File: src/rtl/dht11_reader.sv
// dht11_reader: single-wire DHT11 host. It issues the start pulse, decodes the 40-bit sensor
// frame, and presents the four data bytes together with a one-cycle done or error strobe.
module dht11_reader #(
  parameter int unsigned CLK_FREQ_HZ   = 50_000_000,
  parameter int unsigned START_LOW_US  = 18000,
  parameter int unsigned TIMEOUT_US    = 100,
  parameter int unsigned BIT_THRESH_US = 40
) (
  input  logic       clk,
  input  logic       reset,
  input  logic       start,
  output logic       dir,
  output logic       data_out,
  input  logic       data_in,
  output logic       busy,
  output logic       done,
  output logic       error,
  output logic [7:0] hum_int,
  output logic [7:0] hum_dec,
  output logic [7:0] tmp_int,
  output logic [7:0] tmp_dec
);

  localparam int unsigned CYC_PER_US = (CLK_FREQ_HZ >= 1_000_000) ? CLK_FREQ_HZ / 1_000_000 : 1;
  localparam int unsigned PW         = (CYC_PER_US > 1) ? $clog2(CYC_PER_US) : 1;
  localparam int unsigned US_MAX_A   = (START_LOW_US > TIMEOUT_US) ? START_LOW_US : TIMEOUT_US;
  localparam int unsigned US_MAX     = (US_MAX_A > BIT_THRESH_US) ? US_MAX_A : BIT_THRESH_US;
  localparam int unsigned UW         = $clog2(US_MAX + 2);

  typedef enum logic [2:0] {
    IDLE,
    START_LOW,
    RELEASE,
    RESP_LOW,
    RESP_HIGH,
    BIT_LOW,
    BIT_HIGH,
    CHECK
  } state_t;

  state_t        state, state_d;

  logic [2:0]    sync;
  logic          rise, fall;
  logic [PW-1:0] presc;
  logic          tick;
  logic [UW-1:0] us_cnt;
  logic [UW:0]   elapsed;
  logic          timeout;
  logic          bit_val;
  logic [5:0]    bit_cnt;
  logic [39:0]   shreg;
  logic [7:0]    sum;

  logic          done_d, error_d, load_d;
  logic          shift_en, bit_clr, bit_inc;

  // sync[1] is the synchronised pin, sync[2] its previous value for edge detection
  assign rise = sync[1] & ~sync[2];
  assign fall = ~sync[1] & sync[2];

  assign busy     = (state != IDLE);
  assign dir      = (state == START_LOW);
  assign data_out = 1'b0;

  assign tick    = busy && (presc == PW'(CYC_PER_US - 1));
  assign timeout = tick && (us_cnt == UW'(TIMEOUT_US - 1));

  // Width measured including the tick of the detecting cycle; the synchroniser delays
  // both edges equally, so this equals the high time seen on the pin.
  assign elapsed = {1'b0, us_cnt} + {{UW{1'b0}}, tick};
  assign bit_val = (elapsed > (UW + 1)'(BIT_THRESH_US));

  assign sum = shreg[39:32] + shreg[31:24] + shreg[23:16] + shreg[15:8];

  always_comb begin
    state_d  = state;
    done_d   = 1'b0;
    error_d  = 1'b0;
    load_d   = 1'b0;
    shift_en = 1'b0;
    bit_clr  = 1'b0;
    bit_inc  = 1'b0;
    case (state)
      IDLE: begin
        if (start) state_d = START_LOW;
      end
      START_LOW: begin
        if (tick && (us_cnt == UW'(START_LOW_US - 1))) state_d = RELEASE;
      end
      RELEASE: begin
        if (fall) state_d = RESP_LOW;
        else if (timeout) begin
          state_d = IDLE;
          error_d = 1'b1;
        end
      end
      RESP_LOW: begin
        if (rise) state_d = RESP_HIGH;
        else if (timeout) begin
          state_d = IDLE;
          error_d = 1'b1;
        end
      end
      RESP_HIGH: begin
        if (fall) begin
          state_d = BIT_LOW;
          bit_clr = 1'b1;
        end else if (timeout) begin
          state_d = IDLE;
          error_d = 1'b1;
        end
      end
      BIT_LOW: begin
        if (rise) state_d = BIT_HIGH;
        else if (timeout) begin
          state_d = IDLE;
          error_d = 1'b1;
        end
      end
      BIT_HIGH: begin
        if (fall) begin
          shift_en = 1'b1;
          if (bit_cnt == 6'd39) state_d = CHECK;
          else begin
            bit_inc = 1'b1;
            state_d = BIT_LOW;
          end
        end else if (timeout) begin
          state_d = IDLE;
          error_d = 1'b1;
        end
      end
      CHECK: begin
        state_d = IDLE;
        if (sum == shreg[7:0]) begin
          done_d = 1'b1;
          load_d = 1'b1;
        end else begin
          error_d = 1'b1;
        end
      end
      default: state_d = IDLE;
    endcase
  end

  always_ff @(posedge clk) begin
    if (reset) begin
      state   <= IDLE;
      sync    <= '1;
      presc   <= '0;
      us_cnt  <= '0;
      bit_cnt <= '0;
      shreg   <= '0;
      done    <= 1'b0;
      error   <= 1'b0;
      hum_int <= '0;
      hum_dec <= '0;
      tmp_int <= '0;
      tmp_dec <= '0;
    end else begin
      state <= state_d;
      sync  <= {sync[1:0], data_in};
      done  <= done_d;
      error <= error_d;

      if (!busy || tick) presc <= '0;
      else               presc <= presc + 1'b1;

      if (state_d != state) us_cnt <= '0;
      else if (tick)        us_cnt <= us_cnt + 1'b1;

      if (bit_clr)      bit_cnt <= '0;
      else if (bit_inc) bit_cnt <= bit_cnt + 1'b1;

      if (shift_en) shreg <= {shreg[38:0], bit_val};

      if (load_d) begin
        hum_int <= shreg[39:32];
        hum_dec <= shreg[31:24];
        tmp_int <= shreg[23:16];
        tmp_dec <= shreg[15:8];
      end
    end
  end

endmodule

File: config.mk
export PLATFORM = ihp-sg13g2
export DESIGN_NAME = dht11_reader
export DESIGN_NICKNAME = d
export VERILOG_FILES = /design/src/rtl/dht11_reader.sv
export SDC_FILE = /design/constraint.sdc
export NUM_CORES = 1
export LEC_CHECK = 0
export ABC_AREA = 1
export BUFFER_PORTS_ARGS = -buffer_cell sg13g2_buf_1
export CAP_MARGIN = 15
export CORE_ASPECT_RATIO = 0.7
export CORE_MARGIN = 22
export CORE_UTILIZATION = 50
export CTS_CLUSTER_DIAMETER = 30
export CTS_CLUSTER_SIZE = 7
export DETAILED_ROUTE_END_ITERATION = 12
export PLACE_DENSITY = 0.76
export SETUP_SLACK_MARGIN = 0.5
export SKIP_CTS_REPAIR_TIMING = 1
export SYNTH_ARGS = -nofsm -noshare
export SYNTH_HDL_FRONTEND = slang
export SYNTH_SLANG_ARGS = --single-unit
File: constraint.sdc
create_clock -name clk -period 1.8 [get_ports clk]
set_input_delay 0.36 -clock clk [delete_from_list [all_inputs] [get_ports clk]]
set_output_delay 0.36 -clock clk [all_outputs]
set_load 0.01 [all_outputs]
File: ihp-sg13g2_excerpts/config.mk
# From ihp-sg13g2/config.mk (excerpt)
# A value set with ?= is a default, which the design's own settings replace.
export DONT_USE_CELLS += \
sg13g2_lgcp_1 \
sg13g2_sighold \
sg13g2_slgcp_1 \
sg13g2_dfrbp_2
export IO_PLACER_V ?= Metal2
export IO_PLACER_H ?= Metal3
export MIN_ROUTING_LAYER    ?= Metal2
export MAX_ROUTING_LAYER    ?= Metal5
File: ihp-sg13g2_excerpts/tech.lef
# From ihp-sg13g2/lef/sg13g2_tech.lef (excerpt)
LAYER Metal1
  TYPE ROUTING ;
  DIRECTION HORIZONTAL ;
  PITCH 0.42 ;
  WIDTH 0.16 ;
END Metal1
LAYER Metal2
  TYPE ROUTING ;
  DIRECTION VERTICAL ;
  PITCH 0.48 ;
  WIDTH 0.20 ;
END Metal2
LAYER Metal3
  TYPE ROUTING ;
  DIRECTION HORIZONTAL ;
  PITCH 0.42 ;
  WIDTH 0.20 ;
END Metal3
LAYER Metal4
  TYPE ROUTING ;
  DIRECTION VERTICAL ;
  PITCH 0.48 ;
  WIDTH 0.20 ;
END Metal4
LAYER Metal5
  TYPE ROUTING ;
  DIRECTION HORIZONTAL ;
  PITCH 0.42 ;
  WIDTH 0.20 ;
END Metal5
# From ihp-sg13g2/lef/sg13g2_stdcell.lef (excerpt)
SITE CoreSite
  CLASS CORE ;
  SIZE 0.48 BY 3.78 ;
END CoreSite
File: ihp-sg13g2_excerpts/setRC.tcl
# From ihp-sg13g2/setRC.tcl (excerpt)
# kohm/um and pF/um, for estimates until the routed wires are extracted.
set_layer_rc -layer Metal2 -resistance 2.53519E-03 -capacitance 1.69121E-04
set_layer_rc -layer Metal3 -resistance 1.54329E-03 -capacitance 1.82832E-04
set_layer_rc -layer Metal4 -resistance 6.31424E-04 -capacitance 1.66454E-04
set_layer_rc -layer Metal5 -resistance 6.84051E-04 -capacitance 8.57431E-05
set_wire_rc -signal -resistance 2.07259E-03 -capacitance 1.73072E-04
set_wire_rc -clock -resistance 2.48603E-03 -capacitance 1.44812E-04
File: ihp-sg13g2_excerpts/cells.lib
/* Parts of the Liberty data used for synthesis and timing (excerpt, values as in the source).
   Cells: for some kinds of gate, the type with the most total area after synthesis. Some cells of
   the worst setup path after layout are included. Some of that path's arcs have their delay table,
   with only the index points near the path's slews and loads. Of an arc's conditions, only those
   that set its delay on the path are kept. Further tables are examples, with their first few index
   points only. Other cells, attributes and tables are omitted. */
/* ihp-sg13g2/lib/sg13g2_stdcell_typ_1p20V_25C.lib */
library (sg13g2_stdcell_typ_1p20V_25C) {
  delay_model : table_lookup;
  capacitive_load_unit (1,pf);
  leakage_power_unit : "1pW";
  time_unit : "1ns";
  voltage_unit : "1V";
  input_threshold_pct_fall : 50;
  input_threshold_pct_rise : 50;
  nom_temperature : 25;
  nom_voltage : 1.2;
  output_threshold_pct_fall : 50;
  output_threshold_pct_rise : 50;
  slew_lower_threshold_pct_fall : 20;
  slew_lower_threshold_pct_rise : 20;
  slew_upper_threshold_pct_fall : 80;
  slew_upper_threshold_pct_rise : 80;
  operating_conditions (sg13g2_stdcell_typ_1p20V_25C) {
    process : 1;
    temperature : 25;
    voltage : 1.2;
  }
  power_lut_template (POWER_7x7ds1) {
    variable_1 : input_transition_time;
    variable_2 : total_output_net_capacitance;
  }
  lu_table_template (TIMING_DELAY_7x7ds1) {
    variable_1 : input_net_transition;
    variable_2 : total_output_net_capacitance;
  }
  power_lut_template (passive_POWER_7x1ds1) {
    variable_1 : input_transition_time;
  }
  cell (sg13g2_a21oi_1) {
    area : 9.072;
    cell_leakage_power : 114.477;
    pin (Y) {
      direction : "output";
      function : "!((A1*A2)+B1)";
    }
    pin (A1) {
      direction : "input";
      capacitance : 0.00301392;
    }
    pin (A2) {
      direction : "input";
      capacitance : 0.00304949;
    }
    pin (B1) {
      direction : "input";
      capacitance : 0.00287829;
    }
  }
  cell (sg13g2_buf_1) {
    area : 7.2576;
    pin (X) {
      direction : "output";
      function : "A";
      timing () {
        related_pin : "A";
        timing_sense : positive_unate;
        timing_type : combinational;
        cell_fall (TIMING_DELAY_7x7ds1) {
          index_1 ("0.0186, 0.0966, 0.174");
          index_2 ("0.001, 0.0234");
          values ( \
            "0.0526983, 0.107891", \
            "0.0854813, 0.142136", \
            "0.105421, 0.163464" \
          );
        }
      }
    }
    pin (A) {
      direction : "input";
      capacitance : 0.00226339;
    }
  }
  cell (sg13g2_dfrbpq_1) {
    area : 48.9888;
    cell_leakage_power : 510.516;
    pin (Q) {
      direction : "output";
      function : "IQ";
    }
    pin (CLK) {
      direction : "input";
      capacitance : 0.00276968;
      internal_power () {
        rise_power (passive_POWER_7x1ds1) {
          index_1 ("0.0186, 0.0966, 0.174");
          values ( \
            "0.0110468, 0.0106605, 0.0106869" \
          );
        }
      }
    }
    pin (D) {
      direction : "input";
      capacitance : 0.00141962;
    }
    pin (RESET_B) {
      direction : "input";
      capacitance : 0.00508666;
    }
    ff (IQ,IQN) {
      clear : "RESET_B'";
      clocked_on : "CLK";
      next_state : "D";
    }
  }
  cell (sg13g2_inv_1) {
    area : 5.4432;
    pin (Y) {
      direction : "output";
      function : "!(A)";
      timing () {
        related_pin : "A";
        timing_sense : negative_unate;
        timing_type : combinational;
        cell_fall (TIMING_DELAY_7x7ds1) {
          index_1 ("0.0966, 0.174");
          index_2 ("0.001, 0.0234");
          values ( \
            "0.0396842, 0.11785", \
            "0.0504068, 0.151895" \
          );
        }
      }
    }
    pin (A) {
      direction : "input";
      capacitance : 0.00286745;
    }
  }
  cell (sg13g2_nand2_1) {
    area : 7.2576;
    cell_leakage_power : 81.2456;
    pin (Y) {
      direction : "output";
      function : "!(A*B)";
      timing () {
        related_pin : "A";
        timing_sense : negative_unate;
        timing_type : combinational;
        cell_fall (TIMING_DELAY_7x7ds1) {
          index_1 ("0.0186, 0.0966, 0.174");
          index_2 ("0.001, 0.0234, 0.039");
          values ( \
            "0.0301493, 0.124142, 0.187883", \
            "0.0529312, 0.165599, 0.230177", \
            "0.0657727, 0.201198, 0.27019" \
          );
        }
      }
      internal_power () {
        related_pin : "B";
        rise_power (POWER_7x7ds1) {
          index_1 ("0.0186, 0.0966");
          index_2 ("0.001, 0.0234, 0.039");
          values ( \
            "0.00191815, 0.00206323, 0.00203896", \
            "0.00176814, 0.00192937, 0.00193448" \
          );
        }
      }
    }
    pin (A) {
      direction : "input";
      capacitance : 0.00288593;
    }
    pin (B) {
      direction : "input";
      capacitance : 0.00297812;
    }
  }
  cell (sg13g2_xnor2_1) {
    area : 14.5152;
    cell_leakage_power : 194.767;
    pin (Y) {
      direction : "output";
      function : "!(A^B)";
      timing () {
        related_pin : "A";
        timing_sense : positive_unate;
        timing_type : combinational;
        when : "B";
        cell_rise (TIMING_DELAY_7x7ds1) {
          index_1 ("0.0186, 0.0966, 0.174, 0.3294");
          index_2 ("0.001, 0.0234");
          values ( \
            "0.0729248, 0.140903", \
            "0.10391, 0.172873", \
            "0.125105, 0.195179", \
            "0.155739, 0.228027" \
          );
        }
      }
    }
    pin (A) {
      direction : "input";
      capacitance : 0.00562179;
    }
    pin (B) {
      direction : "input";
      capacitance : 0.00508831;
    }
  }
}
# == Use of the excerpt's cells after synthesis ==
# synth_cells_by_type
cell_type,count,total_area_um2
dfrbpq_1,107,5241.8
nand2_1,97,704.0
a21oi_1,62,562.5
xnor2_1,35,508.0
inv_1,83,451.8
buf_1,25,181.4
other types (27),343,3563.3
total,752,11212.8

# == Cell delays on the worst setup path of the routed design ==
# Extracted parasitics: loads include the wires, and delays are computed at the effective capacitance, not at the whole load.
# layout_launch
kind,reg-to-reg
launch_clk_at_ns,0.2931
# layout_arcs
cell_type,arc,edge_in_out,input_wire_delay_ns,input_transition_ns,load_pF,cell_delay_ns
dfrbpq_2,CLK to Q,rise to rise,0.0000,0.0290,0.0234,0.2076
nand2_1,B to Y,rise to fall,0.0002,0.0593,0.0109,0.0918
nand3_1,C to Y,fall to rise,0.0001,0.0772,0.0048,0.0667
buf_4,A to X,rise to rise,0.0000,0.0493,0.0200,0.1028
nand2_2,B to Y,rise to fall,0.0002,0.0371,0.0120,0.0638
xnor2_1,A to Y,fall to fall,0.0002,0.0493,0.0103,0.1255
buf_1,A to X,fall to fall,0.0001,0.0819,0.0048,0.0890
a21oi_1,A1 to Y,fall to rise,0.0000,0.0266,0.0111,0.1090
xnor2_1,A to Y,rise to rise,0.0001,0.1166,0.0079,0.1307
inv_1,A to Y,rise to fall,0.0001,0.1040,0.0065,0.0605
nand2_2,B to Y,fall to rise,0.0001,0.0407,0.0128,0.0498
nand2_2,A to Y,rise to fall,0.0001,0.0416,0.0063,0.0462
nand2_2,A to Y,fall to rise,0.0001,0.0344,0.0210,0.0551
buf_1,A to X,rise to rise,0.0002,0.0656,0.0087,0.0924
nand3_1,A to Y,rise to fall,0.0000,0.0452,0.0068,0.0890
nand3_1,B to Y,fall to rise,0.0001,0.0824,0.0070,0.0726
nand2_1,A to Y,rise to fall,0.0001,0.0552,0.0067,0.0668
nor2b_2,A to Y,fall to rise,0.0001,0.0538,0.0165,0.0883
nand3_1,C to Y,rise to fall,0.0003,0.0873,0.0103,0.1378
buf_8,A to X,fall to fall,0.0001,0.1351,0.0784,0.1389
buf_8,A to X,fall to fall,0.0039,0.0479,0.0539,0.0954
nand2b_2,B to Y,fall to rise,0.0006,0.0351,0.0054,0.0310
nor2b_2,B_N to Y,rise to rise,0.0001,0.0296,0.0054,0.0968
# layout_capture
arrival_ns,2.4074
t_required_ns,1.9727
path_slack_ns,-0.4346

==> impl_metrics.env <==
export IMPL_result_of_the_run="finished with violations"
export IMPL_violations_in_the_final_reports="fanout limit, setup timing"
export IMPL_synth_distinct_cells=33
export IMPL_routed_wl_metal3_microns=10100
export IMPL_clock_tree_from_tritoncts="done"
export IMPL_post_synth_design_cell_area_sq_um=11200
export IMPL_critical_path_max_stage_delay_ns=0.21
export IMPL_report_final_slew_viol_count=0
export IMPL_timing_final_ws_setup_ns=-0.435
export IMPL_power_per_cell_area_nw_per_um2=365
export IMPL_vias=5556
export IMPL_ioPinCount=41
export IMPL_path_class="flip-flop to flip-flop"
export IMPL_wl_metal4_microns=698
export IMPL_num_tap_cells=0
export IMPL_die_width_microns=223
export IMPL_fanout_violations=1
export IMPL_detailedRoute_firstPassIterationCount=4
export IMPL_num_fill_cells=1024
export IMPL_finalCritPeriodShare_pct=124
export IMPL_post_route_drc_count=0
export IMPL_synth_area_leaders="sg13g2_dfrbpq_1 47%, sg13g2_nand2_1 6.3%, sg13g2_a21oi_1 5.0%"
export IMPL_synth_seq_cells=107
export IMPL_die_ht_microns=169
export IMPL_cp_delay_by_family_top="simple AND/OR/NAND/NOR gates"
export IMPL_cts_root_buf="sg13g2_buf_8"
export IMPL_worst_setup_hold_path_clk_slew_ns=0.03
export IMPL_power_total_mw=5.45
export IMPL_critical_path_peak_fanout=8
export IMPL_timing_max_cap_violations=0
export IMPL_vias_per_cell=5.14
export IMPL_numCtsBuffers=17
export IMPL_required_time_at_the_worst_slack_endpoint_ns=1.97
export IMPL_first_global_vias=5703
export IMPL_placeableCoreArea_sq_um=21600
export IMPL_total_setup_violations_reported_at_the_end_of_the_flow=34
export IMPL_port_buffer_count=39
export IMPL_crit_path_top_delay_cell="sg13g2_dfrbpq_2"
export IMPL_maxSlewHeadroom_pct=88.6
export IMPL_cts_htree_levels=4
export IMPL_p_leak_nw=520
export IMPL_unrepaired_setup_endpoints_after_global_routing="true"
export IMPL_grt_overflow_total=0
export IMPL_drive_above_1_share_pct=20.7
export IMPL_most_common_layout_cells="194 x sg13g2_buf_1, 107 x sg13g2_tiehi, 98 x sg13g2_dfrbpq_1"
export IMPL_yosys_area_top_type_share_pct=46.7
export IMPL_cts_max_path_buffers=2
export IMPL_multi_input_comb_area_sq_um=5330
export IMPL_worstHoldPathType="primary input to flip-flop"
export IMPL_wirelength_microns=21700
export IMPL_shortest_period_the_worst_path_allows_ns=2.23
export IMPL_antenna_violations_before_repair=0
export IMPL_clk_latency_ns=0.30
export IMPL_pre_cts_slack_ns=-0.529
export IMPL_metal2Wirelength_microns=10800
export IMPL_worst_setup_path_start_kind="flip-flop"
export IMPL_start_util_pct=51.9
export IMPL_synthToLayoutAreaGrowth_pct=33.0
export IMPL_crit_path_cell_trace="nand2_1 > nand3_1 > buf_4 > nand2_2 > xnor2_1 > buf_1 > a21oi_1 > xnor2_1 > inv_1 > nand2_2 > nand2_2 > nand2_2 > buf_1 > nand3_1 > nand3_1 > nand2_1 > nor2b_2 > nand3_1 > buf_8 > buf_8 > nand2b_2 > nor2b_2"
export IMPL_dp_final_hpwl_microns=16000
export IMPL_synth_largest_area_cell="sg13g2_dfrbpq_1"
export IMPL_ys_warnings_count=1
export IMPL_peak_supply_drop_uv=11000
export IMPL_detail_route_wl_per_cell_microns=20.1
export IMPL_global_route_wire_length_before_repair_microns=33000
export IMPL_core_rowCount=32
export IMPL_regArea_sq_um=5260
export IMPL_yosysSeqAreaShare_pct=46.7
export IMPL_worstMarginPinSlew_ns=0.286
export IMPL_routabilityCongestion=0.454
export IMPL_fp_dieArea_sq_um=37800
export IMPL_antenna_diode_count=0
export IMPL_fin_nets=1074
export IMPL_route_antenna_remaining_nets=0
export IMPL_finClkSkew_ns=0.00576
export IMPL_drtIter0Drc=299
export IMPL_ff2ff_setup_slack_ns=-0.43
export IMPL_total_buffers_and_inverters_traversed_by_the_critical_path=6
export IMPL_grt_start_max_net_pins=17
export IMPL_max_clock_freq_mhz=447
export IMPL_critical_path_at_ns=2.41
export IMPL_cts_sinks=107
export IMPL_final_hold_violation_count=0
export IMPL_syn_avg_cell_area_sq_um=14.9
export IMPL_most_common_library_cell_in_the_layout_ignoring_fill_and_taps="sg13g2_buf_1"
export IMPL_critPathCaptureType="flip-flop"
export IMPL_grt_util_all_layers_pct=7.41
export IMPL_synthCells=752
==> worst paths after layout <==
check / cells after the start / endpoint / start
setup / recovery: 22 / tmp_int[1] / shreg[18]
hold reg to reg: 1 / sync[1] / sync[0]
setup reg to reg: 22 / tmp_int[1] / shreg[18]
hold / removal: 2 / sync[0] / data_in
==> Yosys cell counts, drive strengths merged <==
master and n:
nand2 108, dfrbpq 107, inv 86, a21oi 65, nor2 55, o21ai 50, nand2b 44, nor2b 43
buf 41, nand4 36, xnor2 35, nand3 33, nor3 24, nor4 6, a22oi 4, and2 3
xor2 3, a21o 2, and3 2, nand3b 2, or2 1, tiehi 1, tielo 1
==> power breakdown <==
group          internal [mW]  total, mW  switching [mW]
Sequential              3.22       3.22         0.00257
Combinational         0.0481      0.144          0.0956
Clock                   1.38       2.08           0.701
Total                   4.65       5.45           0.800
==> through the flow <==
step | utilization, % | cells | hold WS (ns) | setup TNS [ns] | area, sq um
global placement | 61.0 | 1000 | 0.256 | -8.43 | 13200
finish | 69.1 | 1080 | 0.236 | -13.98 | 14900
CTS | 64.9 | 1030 | 0.215 | -16.60 | 14000
global route | 69.1 | 1080 | 0.216 | -21.96 | 14900
detailed placement | 61.0 | 1001 | 0.265 | -15.42 | 13200
floorplan | - | 858 | 0.253 | -4.24 | 12200
==> sequential cells by signal (all words and copies together) (netlist names), 3 cells and up <==
register / cells
bit_cnt: 6
hum_dec: 8
hum_int: 8
presc: 6
shreg: 40
state: 3
sync: 3
tmp_dec: 8
tmp_int: 8
us_cnt: 15
==> metal layers <==
layer	track usage, %	part of all wire (%)	up-vias
Metal5	0	0	-
Metal2	16.4	50	2369
Metal1	-	-	3085
Metal4	0	3.2	0
Metal3	13.5	47	102
==> cell type report <==
cell class                      count  share of cell area (%)
Inverter                           86                    3.48
Timing Repair Buffer              234                    14.8
Clock buffer                       24                    5.36
Clock inverter                      5                   0.182
Tie cell                          108                    5.25
Multi-Input combinational cell    516                    35.7
Sequential cell                   107                    35.3
==> logic make-up (layout without fill, tap and decap cells) <==
logic type	Yosys count	in the layout	share of synthesized area (%)
other cells	2	108	0.129
buf+inv	127	349	8.28
xor+xnor	38	38	4.92
compound gates	121	121	10.1
flops	107	107	46.7
simple gates	357	357	29.9
Power figures use the tool's default switching activity.
